### config.mk
export PLATFORM = ihp-sg13g2
export DESIGN_NAME = cs_seq_arbiter
export DESIGN_NICKNAME = d
export VERILOG_FILES = /design/src/rtl/cs_seq_arbiter.sv
export SDC_FILE = /design/constraint.sdc
export NUM_CORES = 1
export LEC_CHECK = 0
export BUFFER_PORTS_ARGS = -buffer_cell sg13g2_buf_2
export CORE_UTILIZATION = 53
export CTS_CLUSTER_SIZE = 6
export DETAILED_ROUTE_END_ITERATION = 8
export PLACE_DENSITY = 0.9
export SETUP_SLACK_MARGIN = 0.05
export SYNTH_ARGS = -nofsm -noshare
export SYNTH_HDL_FRONTEND = slang
export SYNTH_SLANG_ARGS = --single-unit
### constraint.sdc
create_clock -name clk -period 1.58 [get_ports clk]
set_input_delay 0.079 -clock clk [delete_from_list [all_inputs] [get_ports clk]]
set_output_delay 0.079 -clock clk [all_outputs]
set_load 0.1 [all_outputs]
### src/rtl/cs_seq_arbiter.sv
// Round-robin arbiter sharing one 8-way chip-select bus among 4 requesters.
// Each grant runs a fixed setup / access / recover sequence with registered outputs.
module cs_seq_arbiter #(
    parameter int unsigned NREQ    = 4,
    parameter int unsigned ACC_CYC = 3,
    parameter int unsigned CNT_W   = 4
) (
    input  logic                 clk,
    input  logic                 rst_n,
    input  logic                 en,
    input  logic [NREQ-1:0]      req,
    input  logic [3*NREQ-1:0]    dev,
    output logic [NREQ-1:0]      gnt,
    output logic [NREQ-1:0]      done,
    output logic [7:0]           cs_n,
    output logic                 busy
);

    localparam int unsigned IDX_W = 2;

    typedef enum logic [1:0] {
        StIdle,
        StSetup,
        StAccess,
        StRecover
    } state_e;

    state_e             state_q, state_d;
    logic [IDX_W-1:0]   ptr_q, ptr_d;
    logic [CNT_W-1:0]   cnt_q, cnt_d;
    logic [IDX_W-1:0]   owner_q, owner_d;
    logic [2:0]         dev_q, dev_d;
    logic [NREQ-1:0]    gnt_q, gnt_d;
    logic [NREQ-1:0]    done_q, done_d;
    logic [7:0]         cs_n_q, cs_n_d;
    logic               busy_q, busy_d;

    logic               win_valid;
    logic [IDX_W-1:0]   win_idx;
    logic [IDX_W-1:0]   cand;

    // First requester at or after the pointer, wrapping modulo 4.
    always_comb begin
        win_valid = 1'b0;
        win_idx   = '0;
        cand      = '0;
        for (int i = 0; i < NREQ; i++) begin
            cand = ptr_q + IDX_W'(i);
            if (!win_valid && req[cand]) begin
                win_valid = 1'b1;
                win_idx   = cand;
            end
        end
    end

    always_ff @(posedge clk or negedge rst_n) begin
        if (!rst_n) begin
            state_q <= StIdle;
            ptr_q   <= '0;
            cnt_q   <= '0;
            owner_q <= '0;
            dev_q   <= '0;
            gnt_q   <= '0;
            done_q  <= '0;
            cs_n_q  <= 8'hFF;
            busy_q  <= 1'b0;
        end else begin
            state_q <= state_d;
            ptr_q   <= ptr_d;
            cnt_q   <= cnt_d;
            owner_q <= owner_d;
            dev_q   <= dev_d;
            gnt_q   <= gnt_d;
            done_q  <= done_d;
            cs_n_q  <= cs_n_d;
            busy_q  <= busy_d;
        end
    end

    always_comb begin
        state_d = state_q;
        ptr_d   = ptr_q;
        cnt_d   = cnt_q;
        owner_d = owner_q;
        dev_d   = dev_q;
        unique case (state_q)
            StIdle: begin
                if (en && win_valid) begin
                    owner_d = win_idx;
                    dev_d   = dev[3*win_idx +: 3];
                    state_d = StSetup;
                end
            end
            StSetup: begin
                cnt_d   = CNT_W'(ACC_CYC - 1);
                state_d = StAccess;
            end
            StAccess: begin
                if (cnt_q == '0) begin
                    state_d = StRecover;
                end else begin
                    cnt_d = cnt_q - 1'b1;
                end
            end
            StRecover: begin
                ptr_d   = owner_q + 1'b1;
                state_d = StIdle;
            end
            default: state_d = StIdle;
        endcase
    end

    // Outputs are decoded from the next state so every output leaves a flop.
    always_comb begin
        gnt_d  = '0;
        done_d = '0;
        cs_n_d = 8'hFF;
        busy_d = (state_d != StIdle);
        if (state_d != StIdle) begin
            gnt_d[owner_d] = 1'b1;
        end
        if (state_d == StRecover) begin
            done_d[owner_d] = 1'b1;
        end
        if (state_d == StAccess) begin
            cs_n_d[dev_d] = 1'b0;
        end
    end

    assign gnt  = gnt_q;
    assign done = done_q;
    assign cs_n = cs_n_q;
    assign busy = busy_q;

endmodule
======== Word level (Yosys, flattened, before mapping) ========
Cells that the tools add are included.
W data, S select, Z words.
storage, ports and cells
  memory bits (writable) .................. 0
  bits in read-only memories .............. 0
  latch bits .............................. 0
  logic and storage cells ................. 77
  bits of input ports ..................... 19
  output and inout port bits .............. 17
  register bits ........................... 30
  memories ................................ 0
cells by class
  reductions and logical operators ........ 14
  bitwise gates (word level) .............. 1
  multipliers ............................. 1
  add/subtract/negate cells ............... 5
  mux-type cells .......................... 32
  eq/ne operators ......................... 6
  divide/modulo/power cells ............... 0
  shifts and indexed selects .............. 1
  $lt $le $gt $ge ......................... 8
operators by type and width
  kind                   count
  $mux W2                8
  $lt A2 B3 Y1 const B   5
  $mux W4                3
  $shiftx A12 B5 Y3      1
  $mux W1                10
  $bmux W1 S2            4
  $eq A2 B2 Y1 const B   4
  $mux W8                1
  $not A8 Y8             1
  $pmux W2 S4            1
  $pmux W4 S2            1
  $logic_and A1 B1 Y1    6
  $mux W3                2
  $add A2 B1 Y2 const B  2
  $add A2 B2 Y2 const B  2
  $logic_not A4 Y1       1
  $lt A3 B4 Y1 const B   1
  $mul A2 B2 Y4 const A  1
  $reduce_bool A2 Y1     2
  $sub A4 B1 Y4 const B  1
  $demux W1 S3           1
  $ge A3 B1 Y1 const B   1
  $logic_not A1 Y1       3
  $demux W1 S2           1
  5 further kinds        5

======== Logic depth before layout (Yosys ltp) ========
Gate-level depths: netlist (run 1).
  word-level depth ........................ 22
  gate-level depth with buffers ........... 7
  mapped depth without buffers ............ 7

======== Worst setup path before layout (run 1) ========
OpenSTA, ideal clock, no wires.
  path type ............................... register to register
  start ................................... register ptr_q[1]
  end ..................................... register dev_q[0]
  cell stages (with the launch flop) ...... 7
  setup time .............................. 0.122 ns
  data required time ...................... 1.458 ns
  arrival time ............................ 1.065 ns
  clock period less this slack ............ 1.187 ns
  slack ................................... 0.393 ns
  cells stage by stage .................... dfrbpq_1 or2_1 o21ai_1 a221oi_1 mux2_2 mux2_1 mux2_1
between the ends
  longest elaborated chain between the ends .. 16
ends and longest elaborated chain
  element                                                 RTL line  source
  start, declared                                         29        logic [IDX_W-1:0] ptr_q, ptr_d;
  start signal, assigned                                  69        ptr_q <= ptr_d;
  branches (longest 14 deep; another with $mul A2 B2 Y4)  --
  $mux W3 (*)                                             88        if (en && win_valid) begin
  $mux W3 (*)                                             86        unique case (state_q)
  net dev_d[0]                                            32        logic [2:0] dev_q, dev_d;
  end signal, assigned                                    72        dev_q <= dev_d;
  end, declared                                           32
Mark *: on every way through the listed nets, which the timed path passes. The select of a mux whose other input is x is not followed.
A chain may end at the register's enable or synchronous reset.

======== Worst setup path after layout (run 1) ========
  start ................................... register ptr_q[1]
  end ..................................... register cs_n_q[5], in the netlist cs_n[5]
between the ends
  longest elaborated chain between the ends .. 22
ends and longest elaborated chain
  element                                                 RTL line  source
  branches (longest 21 deep; another with $mul A2 B2 Y4)  --
  $mux W8 (*)                                             125       if (state_d == StAccess) begin
  end signal, assigned                                    75        cs_n_q <= cs_n_d;
  end, declared                                           35        logic [7:0] cs_n_q, cs_n_d;
Every way passes the cells marked *. The select of a mux whose other input is x is not followed.

==> results of run 1 <==
==> worst max-delay path: cells and delay by family, from the launching register on <==
family                 cells  cell delay (ps)
AND/OR/NAND/NOR            3              290
buffers and inverters      1              130
multiplexers               1              240
AO/OA/AOI/OAI              2              300
flip-flops                 1              230
==> power groups by stage <==
stage | clock network, mW | logic, mW | registers [mW]
3_3_place_gp | 0 | 1.06 | 1.46
6_report | 0.279 | 1.13 | 1.47
2_1_floorplan | 0 | 0.707 | 1.65
5_1_grt | 0.323 | 1.22 | 1.48
3_5_place_dp | 0 | 1.11 | 1.48
4_1_cts | 0.286 | 1.12 | 1.47
==> cells in the mapped netlist <==
library cell   n  area share, %
nand3b_1       4            2.0
buf_2          3            1.1
buf_8          1           0.94
nor3_1         8            2.9
xor2_1         1           0.58
o21ai_1        7            2.5
mux4_1         1            1.5
and2_1         5            1.8
nand2_1       11            3.2
mux2_1         4            2.9
nor4_2         2            1.7
nor4_1         4            1.7
dfrbpq_1      30             58
and3_1         1           0.50
nor2b_1        6            2.2
a21oi_1        3            1.1
xnor2_1        1           0.58
a22oi_1        3            1.3
buf_4          1           0.58
nor2_1         6            1.7
a221oi_1       3            1.7
a21oi_2        1           0.58
nor2b_2        1           0.50
mux2_2         2            1.6
nand2b_1       5            1.8
nand3_1        1           0.36
or2_1          2           0.72
inv_1         17            3.7
==> state kept, by name, indices dropped and copies added, names as in the netlist <==
| register | flops |
|---|---|
| dev_q | 3 |
| ptr_q | 2 |
| owner_q | 2 |
| state_q | 2 |
| gnt | 4 |
| done | 4 |
| busy | 1 |
| cnt_q | 4 |
| cs_n | 8 |
==> cell type report <==
class / count / share of cell area (%)
Inverter: 17 / 3.14
Sequential cell: 30 / 49.8
Multi-Input combinational cell: 82 / 30.3
Clock buffer: 9 / 2.77
Clock inverter: 2 / 0.369
Timing Repair Buffer: 46 / 13.7
==> stage by stage <==
step | utilization (%) | cells | total power, mW | hold WS (ps)
floorplan | - | 134 | 2.36 | 176
global placement | 64.2 | 172 | 2.53 | 250
detailed placement | 64.2 | 172 | 2.59 | 266
CTS | 66.3 | 183 | 2.87 | 66.3
global route | 66.9 | 186 | 3.03 | 46.0
finish | 66.9 | 186 | 2.88 | 69.7
==> worst max path at each step <==
| stage | from | endpoint | slack [ps] | depth (start not counted) |
|---|---|---|---|---|
| floorplan | ptr_q[1]$_DFFE_PN0P_ | dev_q[0]$_DFF_PN0_ | 390 | 6 |
| global placement | ptr_q[1]$_DFFE_PN0P_ | cs_n[0]$_DFF_PN1_ | 270 | 6 |
| detailed placement | ptr_q[1]$_DFFE_PN0P_ | cs_n[5]$_DFF_PN1_ | 170 | 6 |
| CTS | ptr_q[1]$_DFFE_PN0P_ | cs_n[5]$_DFF_PN1_ | 150 | 6 |
| global route | ptr_q[1]$_DFFE_PN0P_ | cs_n[5]$_DFF_PN1_ | 130 | 7 |
| finish | ptr_q[1]$_DFFE_PN0P_ | cs_n[5]$_DFF_PN1_ | 270 | 7 |
==> layer usage <==
layer / GRT usage (%) / vias to the layer above / part of all wire [%]
Metal5: 0 / - / 0
Metal4: 0.451 / 0 / 7.8
Metal3: 7.47 / 62 / 32
Metal2: 21.1 / 513 / 60
Metal1: - / 579 / -
==> cell families after synthesis <==
logic type	Yosys count	share of synthesized area (%)
simple gates	56	21.1
xor+xnor	2	1.15
buf+inv	22	6.26
flops	30	58.3
compound gates	17	7.20
mux	7	5.98
==> key figures, run 1 <==
Status
  • Outcome: finished clean

Flow run
  • Max Cap Viol: 0

Finish
  • Final nets: 205
  • Most frequent cells in the layout: 47 x buf_2, 30 x dfrbpq_1, 19 x inv_1
  • Multi-input logic area: 893 um2
  • Reg area: around 1500 um2
  • Cell area after layout: 2950 um2
  • Area grow syn2layout: 17.1%
  • Ant diodes: 0
  • Fillers: 227
  • Commonest non-fill, non-tap cell in the layout: buf_2
  • Share of post-route cells with drive strength above 1: between 20% and 30%

Timing
  • Clock Skew: 8.17 ps
  • Max Fclk: 764 MHz
  • Setup Total Neg Slack: 0 ps
  • Fin crit period: 1310 ps
  • Final setup vio count: 0
  • Final WS setup: 270 ps
  • Unrepaired setup endpoints after global routing: false
  • Final worst-path cycle share: between 80 and 90%
  • Slew Viols, Final: 0
  • Final hold viol count: 0
  • Pins over their fanout limit: 0
  • Worst Tran Pin Value: 280 ps
  • Worst rel slew slack: roughly nine tenths

GRT
  • Antenna violations before repair: 0
  • GRT Residual Overflow: 0
  • Pin count of the biggest net entering global routing: 9
  • Vias in the first global route: 1095
  • Wire length of the first global-routing pass: 7.62 mm
  • All-layer global routing usage: 6.78%

Logic synthesis
  • Cells after synthesis: 134
  • #FFs+latches synth: 30
  • Synth warn: 1
  • Sequential share of the synthesized area: 58.3%
  • Syn Std Cell Area: ~2500 um2
  • Avg Inst Size Synth: 18.8 um2
  • Library cells used by synthesis: 28
  • Syn Nets: 153

Power
  • Clock network fraction of total power: 9.7%
  • Combinational share of power: about 39%
  • Switch share: between 30 and 40%
  • Pwr Density: ~1000 nW/um2
  • Internal: 1.84 mW
  • Maximum VDD drop: 10800 uV
  • Leakage: 105 nW
  • Register share of total power: 51.0%
  • Switching power: 1.04 mW

Critical path
  • Critical Path RT: 1690 ps
  • WS Path Type: flop to flop
  • Setup slack, reg-to-reg: 270 ps
  • Worst EP arrival: 1420 ps
  • Critical Path Source Type: flop
  • CP Capture Type: flop
  • CP max FO: 8
  • Worst R2R Path Depth: 7
  • Reg2reg start: ptr_q[1]$_DFFE_PN0P_
  • Cells along the critical path: or2_1 > nand2_1 > a221oi_1 > buf_2 > mux4_1 > a21oi_2 > and2_1
  • Worst r2r dst: cs_n[5]$_DFF_PN1_
  • Critical path's slowest cell: mux4_1
  • Slowest stage delay, CP: 240 ps

Floorplan
  • Initial Util: between 50% and 60%
  • Core ar.: 4410 um2
  • Tap Cells: 0
  • Die width: 104 um
  • Die area: 10800 um2
  • # IOs: 36
  • Die Ht: 104 um
  • FP Rows: 17

Place
  • RePlAce Congestion: between 0.5 and 0.6
  • DP HPWL: about 3.8 mm
  • Pre-CTS WS: 168 ps
  • Port Buf Inserts: 35
  • Dpl cell area: 2830 um2

CTS
  • Root Buffer: buf_2
  • TritonCTS buffer count: 9
  • # hold bufs at CTS: 0
  • CTS Buffer Depth: 2
  • Worst-path clk slew: 50 ps
  • Setup bufs post-CTS: 0
  • Clk sinks: 30
  • Resize count post-CTS: 0
  • Worst-skew pair later-pin latency: 230 ps
  • TritonCTS clock tree: built
  • Htree depth: 3

Detailed routing
  • Post-route ant nets: 0
  • DRT Metal2 WL: 2.94 mm
  • WL/cell: roughly 26 um
  • DRT Wirelength: 4.86 mm
  • Via/cell ratio: between 6 and 7
  • DRC viols: 0
  • Routed wl Metal4: 381 um
  • Pre-Repair DR Iteration Count: 4
  • Metal3 routed WL: 1.54 mm
  • DR iter-0 viols: about 100
  • DR vias: 1154

Hold path
  • Worst Hold Class: input port to async pin
No activity file was read; power rests on OpenSTA's default activity.
==> run 2: changes to the inputs <==
Settings changed: ABC_AREA from default to 1, CORE_UTILIZATION 53 to 54.
Clock period 1.58 ns to 1.27 ns, I/O delays scaled along.
==> key figures, run 2 <==
Status
  • Outcome: complete, but fails checks
  • Failing checks: setup timing

Timing
  • Pins over their fanout limit: 0
  • Worst Tran Pin Value: 222 ps
  • Unrepaired setup endpoints after global routing: true
  • Hold slack final: 80.3 ps
  • Final WS setup: -195 ps
  • Clock Skew: slightly below 6 ps
  • Final hold viol count: 0
  • Worst rel slew slack: 91.1%
  • Max Fclk: ~680 MHz
  • Slew Viols, Final: 0
  • Final setup vio count: 24
  • Fin crit period: 1470 ps
  • Final worst-path cycle share: 115%

Logic synthesis
  • Largest cells by area after synthesis: dfrbpq_1 53%, nand2_1 11%, nor2_1 7.3%, nand2_2 5.1%, inv_1 4.9%
  • Synth warn: 1
  • #FFs+latches synth: 30
  • Syn Std Cell Area: 2790 um2
  • Count leader, synth: nand2_1
  • Cells after synthesis: 189
  • Syn Nets: 208
  • Ys flop type: dfrbpq_1
  • Avg Inst Size Synth: approximately 15 um2
  • Largest area contributor in the netlist: dfrbpq_1
  • Post-synth top cells: 43 x nand2_1, 30 x dfrbpq_1, 28 x nor2_1
  • Sequential share of the synthesized area: 52.6%
  • Post-synth top area share: between 50% and 60%
  • Library cells used by synthesis: 23

CTS
  • Worst-path clk slew: approximately 40 ps
  • Clk sinks: 30
  • Htree depth: 3
  • TritonCTS clock tree: built
  • Worst-skew pair later-pin latency: 210 ps
  • CTS Buffer Depth: 2
  • Root Buffer: buf_4
  • # hold bufs at CTS: 0
  • TritonCTS buffer count: 9

Critical path
  • CP Capture Type: flop
  • CP max FO: 6
  • Critical Path RT: approximately 1400 ps
  • Setup slack, reg-to-reg: -200 ps
  • Critical Path Source Type: flop
  • Worst EP arrival: 1550 ps
  • WS Path Type: flop to flop

Finish
  • Most frequent cells in the layout: 43 x buf_2, 34 x buf_1, 30 x nand2_2
  • Cell area after layout: 3770 um2
  • Final core occ: 77.5%
  • Ant diodes: 0
  • Area grow syn2layout: 35.0%
  • Share of post-route cells with drive strength above 1: 44.4%
  • Max reg flops: 8
  • Commonest non-fill, non-tap cell in the layout: buf_2
  • Final nets: 291

Detailed routing
  • WL/cell: 20.0 um
  • DRC viols: 0
  • Top Metal Used: Metal4
  • DRT Metal2 WL: 3.27 mm
  • DRT Wirelength: between 5 and 6 mm
  • Pre-Repair DR Iteration Count: 4
  • Post-route ant nets: 0
  • DR iter-0 viols: approximately 190
  • DR vias: 1431
  • Via/cell ratio: slightly above 5
  • Routed wl Metal4: roughly 270 um
  • Metal3 routed WL: between 1.5 and 2 mm

Hold path
  • Worst Hold Class: input port to async pin

Power
  • Total power: 4.82 mW
  • Pwr Density: about 1300 nW/um2
  • Maximum VDD drop: 12900 uV
  • Leakage: approximately 98 nW

Floorplan
  • Core ar.: 4870 um2
  • FP Rows: 18
  • # IOs: 36
  • Die width: around 110 um
  • Initial Util: 57.4%
  • Tap Cells: 0
  • Die area: 11400 um2
  • Die Ht: 107 um

GRT
  • Pin count of the biggest net entering global routing: 9
  • Wire length of the first global-routing pass: roughly 8.5 mm
  • Vias in the first global route: 1435
  • All-layer global routing usage: 6.99%
  • GRT Residual Overflow: 0
  • Antenna violations before repair: 0

Flow run
  • Max Cap Viol: 0

Place
  • DP HPWL: between 3 and 4 mm
  • Dpl cell area: 3310 um2
  • RePlAce Congestion: 0.453
  • Pre-CTS WS: -183 ps
  • Port Buf Inserts: 35
[run 2: cell types whose count changed in the layout (fill, tap and decap cells not counted), moves of 5 or more]
cell     delta
buf_4      +10
nor2b_1     -6
nor2_2     +18
inv_1       +5
buf_1      +26
nand2_2    +30
and2_1      -5
nand3_1    +11
nand2_1    +15
nor2_1      +6
nor3_2      +5
[run 2: what timing repair did]
item | CTS | global route
setup buffers | 7 | 5
gates cloned | 0 | 0
gates resized for setup | 30 | 22
endpoints found under the setup margin | 23 | 25
pin swaps | 21 | 20
[run 2: kinds of logic (layout without fill, tap and decap cells)]
family                    count (synthesis)  after routing  synth area share, %
and+or+nand+nor                         117            117                 34.9
DFF                                      30             30                 52.6
buffers and inverters                    30            118                 7.86
AOI/OAI and AO/OA                         9              9                 3.05
xor gates and xnor gates                  3              3                 1.56
[run 2: path summary, 6_finish.rpt]
check | from | to | cells past startpoint
setup / recovery | ptr_q[0]$_DFFE_PN0P_ | cs_n[3]$_DFF_PN1_ | 14
hold / removal | rst_n | dev_q[0]$_DFF_PN0_ | 1
setup reg to reg | ptr_q[0]$_DFFE_PN0P_ | cs_n[3]$_DFF_PN1_ | 14
hold reg to reg | cnt_q[3]$_DFFE_PN0P_ | cnt_q[3]$_DFFE_PN0P_ | 2
max in group asynchronous | rst_n | cs_n[3]$_DFF_PN1_ | 3
min in group clk | dev[0] | dev_q[0]$_DFF_PN0_ | 5
[run 2: routing by layer]
metal	vias up	track usage, %
Metal1	774	-
Metal2	617	20.0
Metal3	40	9.22
Metal4	0	0.171
Metal5	-	0
[run 2: area by class of cell]
type | instances | area, um2
clock buffers | 14 | 167
clock inverters | 2 | 10.9
fillers | 194 | 1100
inverters | 27 | 160
multi-input cells | 129 | 1300
flip-flops and latches | 30 | 1470
repair buffers | 75 | 662
[run 2: metrics by stage]
| stage | setup TNS [ps] | instances |
|---|---|---|
| finish | -3460 | 277 |
| global route | -6590 | 277 |
| CTS | -1580 | 273 |
| detailed placement | -2410 | 251 |
| global placement | -1350 | 251 |
| floorplan | -151 | 189 |
[run 2: critical path, cell delays in order, from the launching register on]
cell	delay (ps)
dfrbpq_2	210
buf_8	90
nor2_2	70
inv_2	40
nand2_2	40
nand2_2	80
nor2_2	80
nand2_2	60
o21ai_1	120
nor2_1	70
nor2_2	150
nand2_2	90
nand3_1	70
nand2_2	120
nor2_2	90
[run 2: power by group]
part	switching [mW]	internal, mW
registers	0.0970	1.73
clock network	0.227	0.307
logic	1.62	0.839
==> run 3: changes to the inputs <==
Settings changed: CORE_UTILIZATION 54 to 55, CTS_BUF_LIST from default to sg13g2_buf_2 sg13g2_buf_4 sg13g2_buf_8, PLACE_DENSITY 0.9 to 0.91.
==> key figures, run 3 (synthesis results as in run 2) <==
Critical path
  • Worst R2R Path Depth: 16
  • CP max FO: 7
  • Critical Path RT: ~1400 ps
  • Slowest stage delay, CP: 240 ps
  • Crit path max-delay family: simple AND/OR/NAND/NOR gates
  • Critical Path Source Type: flop
  • Worst EP arrival: 1710 ps
  • Worst path depth: 16
  • Cells along the critical path: inv_2 > nand2_2 > nand2_2 > buf_1 > nor2_2 > nor2_2 > nand2_2 > nand3_1 > buf_2 > nand3_1 > nand2_2 > nand2_2 > buf_2 > nand4_1 > buf_2 > nor2_1
  • Buf+Inv Stages, Crit Path: 5
  • CP most frequent cell: nand2_2
  • Critical path's slowest cell: dfrbpq_2
  • WS Path Type: flop to flop
  • CP Capture Type: flop

GRT
  • Antenna violations before repair: 0
  • Pin count of the biggest net entering global routing: 9
  • Vias in the first global route: 1470
  • Wire length of the first global-routing pass: ~10 mm
  • All-layer global routing usage: approximately 8.2%
  • GRT Residual Overflow: 0

Timing
  • Final hold viol count: 0
  • Hold slack final: 80.5 ps
  • Worst rel slew slack: about nine tenths
  • Clock Skew: 8.00 ps
  • Final WS setup: -345 ps
  • Slew Viols, Final: 0
  • Fin crit period: 1620 ps
  • Final setup vio count: 25
  • Final worst-path cycle share: 127%
  • Unrepaired setup endpoints after global routing: true
  • Worst Tran Pin Value: 244 ps
  • Pins over their fanout limit: 0
  • Max Fclk: 619 MHz

Detailed routing
  • DR vias: 1667
  • DRC viols: 0
  • Pre-Repair DR Iteration Count: 4
  • Post-route ant nets: 0
  • DR iter-0 viols: ~220
  • Via/cell ratio: 5.75
  • DRT Wirelength: between 7 and 8 mm
  • WL/cell: 24.4 um

Status
  • Failing checks: setup timing
  • Outcome: complete, but fails checks

Finish
  • Reg area: 1470 um2
  • Commonest non-fill, non-tap cell in the layout: buf_2
  • Final core occ: 81.6%
  • Area grow syn2layout: 40.3%
  • Max reg flops: 8
  • Ant diodes: 0
  • Fillers: 169
  • Cell area after layout: around 4000 um2
  • Share of post-route cells with drive strength above 1: between 40% and 50%
  • Final nets: between 300 and 400
  • Multi-input logic area: about 1300 um2
  • Most frequent cells in the layout: 51 x buf_2, 36 x buf_1, 30 x nand2_2
  • Layout Cells excl Fill: 290

CTS
  • Htree depth: 3
  • Worst-skew pair later-pin latency: 220 ps
  • Root Buffer: buf_4
  • Worst-path clk slew: roughly 40 ps
  • Clk sinks: 30
  • CTS Buffer Depth: 2
  • # hold bufs at CTS: 0
  • TritonCTS clock tree: built
  • TritonCTS buffer count: 9

Floorplan
  • FP Rows: 18
  • Tap Cells: 0
  • # IOs: 36
  • Die Ht: 106 um
  • Initial Util: 58.2%
  • Core ar.: roughly 4800 um2
  • Die width: 106 um
  • Die area: 11300 um2

Place
  • Port Buf Inserts: 35
  • Dpl cell area: around 3300 um2
  • DP HPWL: 3.94 mm
  • RePlAce Congestion: 0.451
  • Dpl cells: 256

Flow run
  • Max Cap Viol: 0

Hold path
  • Worst Hold Class: input port to async pin

Power
  • Maximum VDD drop: 12400 uV
  • Pwr Density: 1330 nW/um2
  • Leakage: 89.6 nW
## run 3: layout make-up
| cell class | instances | area share, % |
|---|---|---|
| clock buffers | 14 | 4.49 |
| clock inverters | 2 | 0.278 |
| inverters | 27 | 4.08 |
| multi-input cells | 129 | 32.8 |
| flip-flops and latches | 30 | 37.6 |
| repair buffers | 88 | 20.7 |
## run 3: timing repair
action,CTS,global route
gates resized for setup,31,28
endpoints found under the setup margin,24,25
pin swaps,9,24
setup buffers,14,5
## run 3: metal layers
layer | global-route usage (%) | vias up | wire length (um)
Metal5 | 0 | - | 12
Metal4 | 0.697 | 3 | 746
Metal3 | 9.56 | 99 | 2400
Metal2 | 24.5 | 755 | 3910
Metal1 | - | 810 | -
## run 3: path summary, 6_finish.rpt
| kind | endpoint | startpoint | slack (ps) |
|---|---|---|---|
| setup / recovery | cs_n[0]$_DFF_PN1_ | ptr_q[0]$_DFFE_PN0P_ | -350 |
| hold / removal | done[2]$_DFF_PN0_ | rst_n | 80 |
| setup reg to reg | cs_n[0]$_DFF_PN1_ | ptr_q[0]$_DFFE_PN0P_ | -350 |
| hold reg to reg | cnt_q[1]$_DFFE_PN0P_ | cnt_q[1]$_DFFE_PN0P_ | 320 |
| max in group asynchronous | owner_q[1]$_DFF_PN0_ | rst_n | 890 |
| min in group clk | cs_n[0]$_DFF_PN1_ | dev[8] | 240 |
## run 3: metrics by stage
stage / power [mW] / setup TNS [ps] / worst slack [ps]
floorplan: 3.33 / -151 / -33.6
global placement: 3.77 / -2080 / -152
detailed placement: 3.82 / -2960 / -196
CTS: 4.79 / -2740 / -168
global route: 5.47 / -8670 / -447
finish: 5.22 / -6410 / -345
## run 3: where the power goes
part / switching, mW / internal, mW
Clock: 0.240 / 0.338
Sequential: 0.118 / 1.73
Combinational: 1.77 / 1.02
